--- src/rtl/alu_pkg.sv ---
// rtl/alu_pkg.sv - shared ALU encodings, funct codes and state types
package alu_pkg;

    localparam logic [1:0] ALUOP_ADD   = 2'b00;
    localparam logic [1:0] ALUOP_SUB   = 2'b01;
    localparam logic [1:0] ALUOP_RTYPE = 2'b10;
    localparam logic [1:0] ALUOP_RSVD  = 2'b11;

    localparam logic [5:0] F_MFHI  = 6'h10;
    localparam logic [5:0] F_MFLO  = 6'h12;
    localparam logic [5:0] F_MULT  = 6'h18;
    localparam logic [5:0] F_MULTU = 6'h19;
    localparam logic [5:0] F_DIV   = 6'h1A;
    localparam logic [5:0] F_DIVU  = 6'h1B;
    localparam logic [5:0] F_ADD   = 6'h20;
    localparam logic [5:0] F_ADDU  = 6'h21;
    localparam logic [5:0] F_SUB   = 6'h22;
    localparam logic [5:0] F_SUBU  = 6'h23;
    localparam logic [5:0] F_AND   = 6'h24;
    localparam logic [5:0] F_OR    = 6'h25;
    localparam logic [5:0] F_XOR   = 6'h26;
    localparam logic [5:0] F_NOR   = 6'h27;
    localparam logic [5:0] F_SLT   = 6'h2A;
    localparam logic [5:0] F_SLTU  = 6'h2B;

    typedef enum logic [3:0] {
        CTRL_ADD,
        CTRL_SUB,
        CTRL_AND,
        CTRL_OR,
        CTRL_XOR,
        CTRL_NOR,
        CTRL_SLT,
        CTRL_SLTU,
        CTRL_MFHI,
        CTRL_MFLO,
        CTRL_MULDIV,
        CTRL_NONE
    } alu_ctrl_t;

    typedef enum logic [1:0] {
        IDLE,
        RUN,
        FIN
    } md_state_t;

endpackage

--- src/rtl/muldiv_unit.sv ---
// rtl/muldiv_unit.sv - iterative shift-add multiplier / restoring divider owning HI/LO
module muldiv_unit
    import alu_pkg::*;
#(
    parameter int WIDTH = 32
) (
    input  logic             clk,
    input  logic             rst,
    input  logic             start,
    input  logic [1:0]       op,
    input  logic [WIDTH-1:0] a,
    input  logic [WIDTH-1:0] b,
    output logic             busy,
    output logic             done,
    output logic [WIDTH-1:0] hi,
    output logic [WIDTH-1:0] lo
);

    localparam int CW = $clog2(WIDTH);
    localparam logic [CW-1:0] CNT_LAST = CW'(WIDTH - 1);

    md_state_t        state;
    logic [CW-1:0]    cnt;
    logic             is_div;
    logic             neg_res;
    logic             neg_rem;
    logic             div_zero;
    logic [WIDTH-1:0] a_lat;
    logic [WIDTH-1:0] opnd;
    logic [WIDTH-1:0] acc_hi;
    logic [WIDTH-1:0] acc_lo;

    // op[0] set means the unsigned variant; op[1] set means divide
    logic             sgn;
    logic [WIDTH-1:0] a_mag;
    logic [WIDTH-1:0] b_mag;

    assign sgn   = ~op[0];
    assign a_mag = (sgn && a[WIDTH-1]) ? -a : a;
    assign b_mag = (sgn && b[WIDTH-1]) ? -b : b;

    logic [WIDTH:0]     add_sum;
    logic [WIDTH:0]     shifted;
    logic [WIDTH:0]     trial;
    logic [WIDTH-1:0]   step_hi;
    logic [WIDTH-1:0]   step_lo;
    logic [2*WIDTH-1:0] prod;
    logic [2*WIDTH-1:0] prod_fix;
    logic [WIDTH-1:0]   fin_hi;
    logic [WIDTH-1:0]   fin_lo;

    assign add_sum = {1'b0, acc_hi} + {1'b0, opnd};
    assign shifted = {acc_hi, acc_lo[WIDTH-1]};
    assign trial   = shifted - {1'b0, opnd};

    // One iteration: mul shifts the partial product right, div shifts the remainder left
    always_comb begin
        step_hi = acc_hi;
        step_lo = acc_lo;
        if (is_div) begin
            if (!trial[WIDTH]) begin
                step_hi = trial[WIDTH-1:0];
                step_lo = {acc_lo[WIDTH-2:0], 1'b1};
            end else begin
                step_hi = shifted[WIDTH-1:0];
                step_lo = {acc_lo[WIDTH-2:0], 1'b0};
            end
        end else if (acc_lo[0]) begin
            step_hi = add_sum[WIDTH:1];
            step_lo = {add_sum[0], acc_lo[WIDTH-1:1]};
        end else begin
            step_hi = {1'b0, acc_hi[WIDTH-1:1]};
            step_lo = {acc_hi[0], acc_lo[WIDTH-1:1]};
        end
    end

    assign prod     = {step_hi, step_lo};
    assign prod_fix = neg_res ? -prod : prod;

    // Sign correction and divide-by-zero override applied to the final step result
    always_comb begin
        fin_hi = prod_fix[2*WIDTH-1:WIDTH];
        fin_lo = prod_fix[WIDTH-1:0];
        if (is_div) begin
            if (div_zero) begin
                fin_hi = a_lat;
                fin_lo = '1;
            end else begin
                fin_hi = neg_rem ? -step_hi : step_hi;
                fin_lo = neg_res ? -step_lo : step_lo;
            end
        end
    end

    // Engine FSM; HI/LO and done are written on the last RUN step so FIN shows them
    always_ff @(posedge clk) begin
        if (rst) begin
            state    <= IDLE;
            cnt      <= '0;
            busy     <= 1'b0;
            done     <= 1'b0;
            hi       <= '0;
            lo       <= '0;
            is_div   <= 1'b0;
            neg_res  <= 1'b0;
            neg_rem  <= 1'b0;
            div_zero <= 1'b0;
            a_lat    <= '0;
            opnd     <= '0;
            acc_hi   <= '0;
            acc_lo   <= '0;
        end else begin
            done <= 1'b0;
            case (state)
                IDLE, FIN: begin
                    if (start) begin
                        state    <= RUN;
                        busy     <= 1'b1;
                        cnt      <= '0;
                        is_div   <= op[1];
                        neg_res  <= sgn & (a[WIDTH-1] ^ b[WIDTH-1]);
                        neg_rem  <= sgn & a[WIDTH-1];
                        div_zero <= (b == '0);
                        a_lat    <= a;
                        opnd     <= b_mag;
                        acc_hi   <= '0;
                        acc_lo   <= a_mag;
                    end else begin
                        state <= IDLE;
                    end
                end
                RUN: begin
                    acc_hi <= step_hi;
                    acc_lo <= step_lo;
                    cnt    <= cnt + CW'(1);
                    if (cnt == CNT_LAST) begin
                        hi    <= fin_hi;
                        lo    <= fin_lo;
                        done  <= 1'b1;
                        busy  <= 1'b0;
                        state <= FIN;
                    end
                end
                default: begin
                    state <= IDLE;
                    busy  <= 1'b0;
                end
            endcase
        end
    end

endmodule

--- src/rtl/alu_muldiv.sv ---
// rtl/alu_muldiv.sv - execute-stage ALU with optional mult/div engine (ALU_MULDIV_EN)
module alu_muldiv
    import alu_pkg::*;
#(
    parameter int WIDTH = 32
) (
    input  logic             clk,
    input  logic             rst,
    input  logic [WIDTH-1:0] a,
    input  logic [WIDTH-1:0] b,
    input  logic [1:0]       Alu_op,
    input  logic [5:0]       funct,
    input  logic             start,
    output logic             zero,
    output logic [WIDTH-1:0] result,
    output logic             busy,
    output logic             done,
    output logic [WIDTH-1:0] hi,
    output logic [WIDTH-1:0] lo
);

    alu_ctrl_t        ctrl;
    logic [WIDTH-1:0] sum;
    logic [WIDTH-1:0] diff;
    logic             lt_s;
    logic             lt_u;

    // Decode main-control class and R-type funct into a single operation code
    always_comb begin
        ctrl = CTRL_ADD;
        case (Alu_op)
            ALUOP_ADD: ctrl = CTRL_ADD;
            ALUOP_SUB: ctrl = CTRL_SUB;
            ALUOP_RTYPE: begin
                case (funct)
                    F_ADD, F_ADDU: ctrl = CTRL_ADD;
                    F_SUB, F_SUBU: ctrl = CTRL_SUB;
                    F_AND:         ctrl = CTRL_AND;
                    F_OR:          ctrl = CTRL_OR;
                    F_XOR:         ctrl = CTRL_XOR;
                    F_NOR:         ctrl = CTRL_NOR;
                    F_SLT:         ctrl = CTRL_SLT;
                    F_SLTU:        ctrl = CTRL_SLTU;
`ifdef ALU_MULDIV_EN
                    F_MFHI:        ctrl = CTRL_MFHI;
                    F_MFLO:        ctrl = CTRL_MFLO;
                    F_MULT, F_MULTU, F_DIV, F_DIVU: ctrl = CTRL_MULDIV;
`endif
                    default:       ctrl = CTRL_NONE;
                endcase
            end
            default: ctrl = CTRL_ADD;
        endcase
    end

    assign sum  = a + b;
    assign diff = a - b;
    assign lt_s = $signed(a) < $signed(b);
    assign lt_u = a < b;

`ifdef ALU_MULDIV_EN
    logic md_start;

    assign md_start = start & (ctrl == CTRL_MULDIV);

    muldiv_unit #(
        .WIDTH(WIDTH)
    ) u_muldiv (
        .clk   (clk),
        .rst   (rst),
        .start (md_start),
        .op    (funct[1:0]),
        .a     (a),
        .b     (b),
        .busy  (busy),
        .done  (done),
        .hi    (hi),
        .lo    (lo)
    );
`else
    logic unused_inputs;

    assign unused_inputs = ^{clk, rst, start};
    assign busy = 1'b0;
    assign done = 1'b0;
    assign hi   = '0;
    assign lo   = '0;
`endif

    // Single-cycle result mux; mult/div launches and unknown functs read as zero
    always_comb begin
        result = '0;
        case (ctrl)
            CTRL_ADD:  result = sum;
            CTRL_SUB:  result = diff;
            CTRL_AND:  result = a & b;
            CTRL_OR:   result = a | b;
            CTRL_XOR:  result = a ^ b;
            CTRL_NOR:  result = ~(a | b);
            CTRL_SLT:  result = {{(WIDTH-1){1'b0}}, lt_s};
            CTRL_SLTU: result = {{(WIDTH-1){1'b0}}, lt_u};
            CTRL_MFHI: result = hi;
            CTRL_MFLO: result = lo;
            default:   result = '0;
        endcase
    end

    assign zero = (result == '0);

endmodule

--- config.mk ---
export PLATFORM = ihp-sg13g2
export DESIGN_NAME = alu_muldiv
export DESIGN_NICKNAME = d
export VERILOG_FILES = /design/src/rtl/alu_pkg.sv /design/src/rtl/muldiv_unit.sv /design/src/rtl/alu_muldiv.sv
export SDC_FILE = /design/constraint.sdc
export NUM_CORES = 1
export LEC_CHECK = 0
export ABC_AREA = 1
export BUFFER_PORTS_ARGS = -buffer_cell sg13g2_buf_2
export CAP_MARGIN = 20
export CELL_PAD_IN_SITES_DETAIL_PLACEMENT = 2
export CELL_PAD_IN_SITES_GLOBAL_PLACEMENT = 2
export CORE_MARGIN = 22
export CORE_UTILIZATION = 28
export DETAILED_ROUTE_END_ITERATION = 10
export PLACE_DENSITY_LB_ADDON = 0.3
export SLEW_MARGIN = 20
export SYNTH_ARGS = -nofsm -noshare
export SYNTH_HDL_FRONTEND = slang
export SYNTH_SLANG_ARGS = --single-unit
--- constraint.sdc ---
create_clock -name vclk -period 4.6
set_input_delay 0.92 -clock vclk [all_inputs]
set_output_delay 0.92 -clock vclk [all_outputs]
set_load 0.01 [all_outputs]
# After elaboration in Yosys (flattened, before gate mapping)
# Index checks and enable logic that the tools add are counted.
# totals
register_bits	0
# op_classes
n_reduce_logical	4
n_mux	3
n_addsub	2
eq_ne	19
n_bitwise	4
n_lt_le_gt_ge	2
# ops
op	count
32-bit one-hot mux with 8 select lines	1
32-bit < comparator	2
6-bit equality test (second input constant)	10
32-bit adder	1
32-bit AND	1
32-bit logical NOT	1
32-bit NOT	1
32-bit OR	1
4-bit one-hot mux with 8 select lines	1
32-bit subtractor	1
32-bit bitwise XOR	1
4-bit by 3-bit equality test with 1-bit output (second input constant)	4
4-bit by 2-bit equality test with 1-bit output (second input constant)	2
4-bit one-hot mux with 2 select lines	1
4-bit by 1-bit equality test with 1-bit output (second input constant)	1
4-bit logical NOT	1
2-bit OR reduction	2
2-bit by 1-bit equality test with 1-bit output (second input constant)	1
2-bit equality test (second input constant)	1

# Longest topological paths before layout
# Gate-level depths: netlist (run 1).
# depth
ltp_word	7
mapped_depth	35

# Worst setup path after synthesis (run 1)
# OpenSTA, ideal clock, no wires.
# synth_path
kind	in2out
from	in b[1]
to	out zero
path_buffers	0
arrival_ns	3.091
path_stages	31
required_ns	3.680
path_slack_ns	0.589
cell_sequence	xnor2_1 -> nand2_2 -> nand2_2 -> nand2_2 -> nand2_2 -> nand2_2 -> nand2_2 -> nand3_1 -> nand2_2 -> nand3_1 -> nand2_2 -> nand3_1 -> nand2_2 -> nand3_1 -> nand2_2 -> nand3_1 -> nand2_2 -> nand3_1 -> nand2_2 -> nand2_2 -> nand3_1 -> nand2_2 -> nand2_2 -> nand3_1 -> nor2_2 -> nand3_1 -> nor2_2 -> nand3_1 -> nor2_2 -> nand2_2 -> nor2_2
# synth_via
elab_cells_between_ends	10
# synth_rtl
element	line_no	rtl
start, declared	alu_muldiv.sv:10	input logic [WIDTH-1:0] b,
32-bit subtractor or 32-bit adder (tied branches)	alu_muldiv.sv:57, alu_muldiv.sv:56	
32-bit one-hot mux with 8 select lines (*)	alu_muldiv.sv:93	case (ctrl)
named net result[23]	alu_muldiv.sv:15	output logic [WIDTH-1:0] result,
32-bit logical NOT (*)	alu_muldiv.sv:108	assign zero = (result == '0);
end, declared	alu_muldiv.sv:14	output logic zero,
# Mark *: on every way through the listed nets, which the timed path passes. The rest lies on a longest branch.

# Worst setup path in the final report (run 1)
# layout_path
from	in funct[2]
to	out zero
# layout_via
elab_chain_len	7
elab_cells_between_ends	24
# layout_rtl
element	line_no	rtl
start, declared	alu_muldiv.sv:12	input logic [5:0] funct,
6-bit equality test	alu_muldiv.sv:35	case (funct)
2-bit OR reduction	alu_muldiv.sv:35	
4-bit one-hot mux with 8 select lines (*)	alu_muldiv.sv:35	
4-bit one-hot mux with 2 select lines (*)	alu_muldiv.sv:31	case (Alu_op)
4-bit by 3-bit equality test with 1-bit output (tied with other cells)	alu_muldiv.sv:93	
32-bit one-hot mux with 8 select lines (*)	alu_muldiv.sv:93	
32-bit logical NOT (*)	alu_muldiv.sv:108	
# Every way passes the cells marked *; elsewhere a longest branch is shown, timed or not.

==> metrics.log, run 1 <==
INFO  metric run_status = complete, but fails checks
INFO  metric failed_checks = negative setup slack
INFO  metric gr-total-overflow = 0
INFO  metric netlist_instances = 1002
INFO  metric floorplan.initialDensity = 28.8%
INFO  metric stdcell_area = 10200 um2
INFO  metric dp.final_hpwl = 26300 um
INFO  metric crit_top_cell = nor2_2
INFO  metric post-place-cells = 1168
INFO  metric yosys.area.top_type = nand2_1
INFO  metric worst_slack_setup_final = -138 ps
INFO  metric slowest_delay = 180 ps
INFO  metric cp.arrival = 3820 ps
INFO  metric worstPathMaxFanout = 7
INFO  metric crit_start = funct[2]
INFO  metric dp_slack = -138 ps
INFO  metric design.final.nets = 1287
INFO  metric switching_power = 284 uW
INFO  metric holdCritPathClass = input pin to output pin
INFO  metric grt_pass1_vias = 6884
INFO  metric max_cap_viol_count = 0
INFO  metric synth-warning-count = 0
INFO  metric timing.critical_path.to = zero
INFO  metric chipWidth = 215 um
INFO  metric multiInputGateArea = 6890 um2
INFO  metric gpl.final_weighted_congestion = 0.567
INFO  metric post_syn_area = 8150 um2
INFO  metric synth_top_cell_area_share = 17.5%
INFO  metric grt_pass1_wl = 44900 um
INFO  metric fmax = 211 MHz
INFO  metric ys_types = 28
INFO  metric powerComb = 457 uW
INFO  metric top_power_group = combinational cells
INFO  metric synth.top_cells.by_area = nand2_1 17%, nor2_1 15%, a21oi_1 10%
INFO  metric syn_to_final_growth = 25.0%
INFO  metric pwr-share-comb = 99.8%
INFO  metric synth.most_common_cell = nand2_1
INFO  metric finalSetupViolations = 1
INFO  metric fin_setup_tns = -138 ps
INFO  metric tapCellCount = 0
INFO  metric insertedDiodeCount = 0
INFO  metric worstSetupPathType = input pin to output pin
INFO  metric num_io_pins = 174
INFO  metric stdcell_count = 1210
INFO  metric placement_rows = 44
INFO  metric die-area = 46000 um2
INFO  metric static_leakage_power = 1.10 uW
INFO  metric floorplan.die.height = 215 um
INFO  metric totalWireLength = 30700 um
INFO  metric internal-power = 172 uW
INFO  metric placed_area = 9550 um2
INFO  metric rsz0062_at_grt = true
INFO  metric layout_cell_share_with_drive_strength_beyond_1 = 20.2%
INFO  metric worstPathRequired = 3680 ps
INFO  metric remaining_drc_errors = 0
INFO  metric detail_route.vias_per_cell = 5.33
INFO  metric syn_avg_cell_area = 8.13 um2
INFO  metric final_report_max_slew_violation_count = 0
INFO  metric sequentialPowerShare = 0%
INFO  metric power_per_cell_area = 44.9 nW/um2
INFO  metric grtUsageTotal = 8.18%
INFO  metric port_buffers = 105
INFO  metric synthTopCellsByCount = 196 x nand2_1, 165 x nor2_1, 144 x inv_1
INFO  metric placeableCoreArea = 28300 um2
INFO  metric drt-pass1-iter-count = 4
INFO  metric finalCritPeriodShare = 103%
INFO  metric worstMarginPinSlew = 299 ps
INFO  metric grt_start_max_net_pins = 9
INFO  metric avgRoutedWirePerCell = 25.3 um
INFO  metric seq-power = 0 uW
INFO  metric seq_area_frac_synth = 0%
INFO  metric max-slew-margin-rel = 88.1%
INFO  metric clock_buffers = 0
INFO  metric timing_hold_violations_final = 0
INFO  metric drt_initial_violations = 249
INFO  metric final.min_clock_period = 4740 ps
INFO  metric fillCellCount = 2365
INFO  metric register_area = 0 um2
INFO  metric number_of_max_fanout_violations_in_the_final_report = 0
INFO  metric postLayoutCoreUtil = 35.9%
INFO  metric critical_path_capture_point_type = output pin
INFO  metric route.vias.total = 6452
INFO  metric power_switching_share = 62.1%
INFO  metric sequential_cell_count = 0
INFO  metric antenna_found_initial = 0
INFO  metric kind_of_start_point_of_the_critical_path = input pin
INFO  metric vdd_drop_max = 0.786 mV
INFO  metric postRouteAntennaNets = 0
INFO  metric crit_path_top_delay_cell = nand3_1
how the worst min path moves through the flow:
stage	cells past startpoint	from	end	slack, ps
floorplan	4	b[5]	result[5]	2010
global placement	6	a[30]	result[30]	2250
detailed placement	6	a[30]	result[30]	2260
CTS	6	a[30]	result[30]	2260
global route	8	a[0]	result[0]	2290
finish	8	a[0]	result[0]	2250
area by class of cell:
type | count | share of cell area (%)
Multi-Input combinational cell | 766 | 67.6
Timing Repair Buffer | 230 | 19.5
Inverter | 148 | 8.11
Tie cell | 66 | 4.70
kinds of logic after synthesis:
| family | share of synthesized area (%) |
|---|---|
| xor+xnor | 2.32 |
| buf+inv | 17.9 |
| compound gates | 21.1 |
| other cells | 0.0891 |
| simple gates | 58.7 |
power groups by stage:
stage / combinational, uW / clock [uW] / sequential (uW)
global route: 512 / 0 / 0
CTS: 426 / 0 / 0
detailed placement: 420 / 0 / 0
global placement: 407 / 0 / 0
floorplan: 267 / 0 / 0
metal layers:
metal	wire length (um)	track usage, %	up-vias
Metal5	0	0	-
Metal4	339	0	0
Metal3	13100	12.8	67
Metal2	17300	20.8	2929
Metal1	-	-	3456
per-stage QoR:
step | total power, uW | hold WS (ps)
finish | 458 | 2250
global route | 512 | 2290
CTS | 426 | 2260
detailed placement | 420 | 2260
global placement | 407 | 2250
floorplan | 267 | 2010
what timing repair did:
item / 4_1_cts / 5_1_grt
endpoints found under the hold margin: 0 / 0
setup buffers: 6 / 37
setup endpoints to repair: 1 / 6
pin swaps: 5 / 35
hold buffers: 0 / 0
gates resized for setup: 14 / 60
layout by cell type (no fill, tap or decap), types with 43 or more instances in the layout:
master	instances
nor2_1	153
inv_1	139
nand2_1	167
o21ai_1	43
buf_2	107
nand3_1	78
buf_1	116
nand2_2	85
tielo	66
a21oi_1	89
critical path, delay by kind of cell:
kind                   cells  cell delay, ps
AND/OR/NAND/NOR           28            2450
AO/OA/AOI/OAI              1             150
buffers and inverters      4             300
No activity file was read; power rests on OpenSTA's default activity.
==> run 2: changes to the inputs <==
--- a/config.mk
+++ b/config.mk
@@ -13,6 +13,7 @@
 export CORE_MARGIN = 22
 export CORE_UTILIZATION = 28
 export DETAILED_ROUTE_END_ITERATION = 10
+export MAX_ROUTING_LAYER = Metal4
 export PLACE_DENSITY_LB_ADDON = 0.3
 export SLEW_MARGIN = 20
 export SYNTH_ARGS = -nofsm -noshare
==> run 2 against run 1 <==
The run still ends with negative setup slack unresolved. Non-clock buffer count grew 1. Utilization is essentially flat. Clock-buffer cell count is the same. Critical path depth is the same. Via count shrank 0.14%. Sequential cell count is the same. Die area is the same. Global-route usage grew 3.2 points. Total power shrank 0.19%. Wire length shrank 0.47%. Setup slack gained 58 ps. Sequential share of layout area is the same. Largest power group unchanged. Highest routed layer unchanged.
==> metrics.log, run 2 (synthesized netlist as in run 1, its figures left out) <==
INFO  metric grt_pass1_vias = 6919 (+0.51%)
INFO  metric worst_slack_setup_final = -80.1 ps (+57.9 ps)
INFO  metric power_switching_share = 62.0% (-0.11 points)
INFO  metric critical_path_capture_point_type = output pin
INFO  metric detail_route.vias_per_cell = 5.32 (-0.22%)
INFO  metric grtUsageTotal = 11.3% (+3.2 points)
INFO  metric cpLargestDelayFamily = simple AND/OR/NAND/NOR gates
INFO  metric switching_power = 283 uW (-0.36%)
INFO  metric sequentialPowerShare = 0% (unchanged)
INFO  metric postRouteAntennaNets = 0 (unchanged)
INFO  metric worstSetupPathType = input pin to output pin
INFO  metric placed_area = 9550 um2 (unchanged)
INFO  metric wl_metal2 = 17300 um (+0.26%)
INFO  metric gpl.final_weighted_congestion = 0.708 (+25%)
INFO  metric max-slew-margin-rel = 88.4% (+0.30 points)
INFO  metric run_status = complete, but fails checks
INFO  metric vdd_drop_max = 0.823 mV (+4.7%)
INFO  metric hold_buffers = 0 (unchanged)
INFO  metric remaining_drc_errors = 0 (unchanged)
INFO  metric wl_metal4 = 287 um (-15%)
INFO  metric number_of_max_fanout_violations_in_the_final_report = 0 (unchanged)
INFO  metric sequential_cell_count = 0 (unchanged)
INFO  metric powerComb = 456 uW (about the same)
INFO  metric worstPathRequired = 3680 ps (about the same)
INFO  metric drt_initial_violations = 218 (-12%)
INFO  metric insertedDiodeCount = 0 (unchanged)
INFO  metric floorplan.initialDensity = 28.8% (unchanged)
INFO  metric metal3_wirelength = 12900 um (-1.0%)
INFO  metric finalSetupViolations = 1 (unchanged)
INFO  metric num_io_pins = 174 (unchanged)
INFO  metric power_per_cell_area = 44.9 nW/um2 (-0.10%)
INFO  metric internal-power = 173 uW (about the same)
INFO  metric port_buffers = 105 (unchanged)
INFO  metric register_area = 0 um2 (unchanged)
INFO  metric antenna_found_initial = 0 (unchanged)
INFO  metric floorplan.die.height = 215 um (unchanged)
INFO  metric dp.final_hpwl = 26300 um (unchanged)
INFO  metric stdcell_area = 10200 um2 (about the same)
INFO  metric avgRoutedWirePerCell = 25.2 um (-0.55%)
INFO  metric failed_checks = negative setup slack
INFO  metric worstPathMaxFanout = 7 (unchanged)
INFO  metric syn_to_final_growth = 24.9% (about the same)
INFO  metric tapCellCount = 0 (unchanged)
INFO  metric grt_pass1_wl = 45000 um (+0.26%)
INFO  metric post-place-cells = 1168 (unchanged)
INFO  metric top_power_group = combinational cells
INFO  metric max_cap_viol_count = 0 (unchanged)
INFO  metric critical_path_buf_inv_count = 4 (unchanged)
INFO  metric placement_rows = 44 (unchanged)
INFO  metric slowest_delay = 150 ps (-30 ps)
INFO  metric kind_of_start_point_of_the_critical_path = input pin
INFO  metric drt-pass1-iter-count = 4 (unchanged)
INFO  metric final_report_max_slew_violation_count = 0 (unchanged)
INFO  metric mostFrequentLayoutCell = nand2_1
INFO  metric chipWidth = 215 um (unchanged)
INFO  metric holdCritPathClass = input pin to output pin
INFO  metric crit_path_top_delay_cell = nor2b_2
INFO  metric totalWireLength = 30500 um (-0.47%)
INFO  metric route.vias.total = 6443 (-0.14%)
INFO  metric final.min_clock_period = 4680 ps (-57.9 ps)
INFO  metric clock_buffers = 0 (unchanged)
INFO  metric crit_top_cell = nor2_2
INFO  metric cp.arrival = 3760 ps (-60 ps)
INFO  metric design.final.nets = 1288 (+0.078%)
INFO  metric fin_setup_tns = -80.1 ps (+57.9 ps)
INFO  metric layout_cell_share_with_drive_strength_beyond_1 = 20.1% (about the same)
INFO  metric gr-total-overflow = 0 (unchanged)
INFO  metric rsz0062_at_grt = true
INFO  metric layout_common_cells = 167 x nand2_1, 153 x nor2_1, 139 x inv_1
INFO  metric grt_start_max_net_pins = 9 (unchanged)
INFO  metric timing_hold_violations_final = 0 (unchanged)
INFO  metric finalCritPeriodShare = 102% (-1.3 points)
INFO  metric fmax = 214 MHz (+1.2%)
INFO  metric placeableCoreArea = 28300 um2 (unchanged)
INFO  metric seq-power = 0 uW
INFO  metric stdcell_count = 1211 (+0.083%)
INFO  metric pwr-share-comb = 99.8% (about the same)
INFO  metric static_leakage_power = 1.11 uW (about the same)
INFO  metric die-area = 46000 um2 (unchanged)
INFO  metric worstMarginPinSlew = 292 ps (-7.45 ps)
-- run 2: what timing repair did --
item / in CTS / in global routing
pin swaps: 5 / 34
gates resized for setup: 14 / 57
endpoints found under the setup margin: 1 / 6
setup buffers: 6 / 37
endpoints found under the hold margin: 0 / 0
-- run 2: through the flow --
stage / hold WS, ps / util (%) / total power [uW] / setup WS (ps)
finish: 2250 / 35.9 / 457 / -80.1
global placement: 2250 / 33.7 / 407 / -36.4
floorplan: 2010 / - / 267 / 589
detailed placement: 2260 / 33.7 / 420 / -138
global route: 2290 / 35.9 / 511 / -327
CTS: 2260 / 34.0 / 426 / 4.00
-- run 2: worst paths after layout --
check	from	end	slack, ps	depth (start not counted)
setup / recovery	funct[3]	zero	-80	33
hold / removal	a[0]	result[0]	2250	8
-- run 2: power groups by stage --
stage / clock, uW / combinational [uW] / sequential (uW)
floorplan: 0 / 267 / 0
global placement: 0 / 407 / 0
detailed placement: 0 / 420 / 0
CTS: 0 / 426 / 0
global route: 0 / 511 / 0
-- run 2: cell type report --
class / count / area [um2]
tie: 66 / 479
multi-input combinational: 766 / 6890
fill: 2361 / 18200
inverter: 148 / 826
timing repair buffer: 231 / 1980
-- run 2: routing by layer --
metal | track usage, % | share of wire [%] | vias to the layer above
Metal4 | 0 | 0.94 | 0
Metal2 | 20.8 | 57 | 2939
Metal5 | - | 0 | -
Metal1 | - | - | 3454
Metal3 | 12.8 | 42 | 50
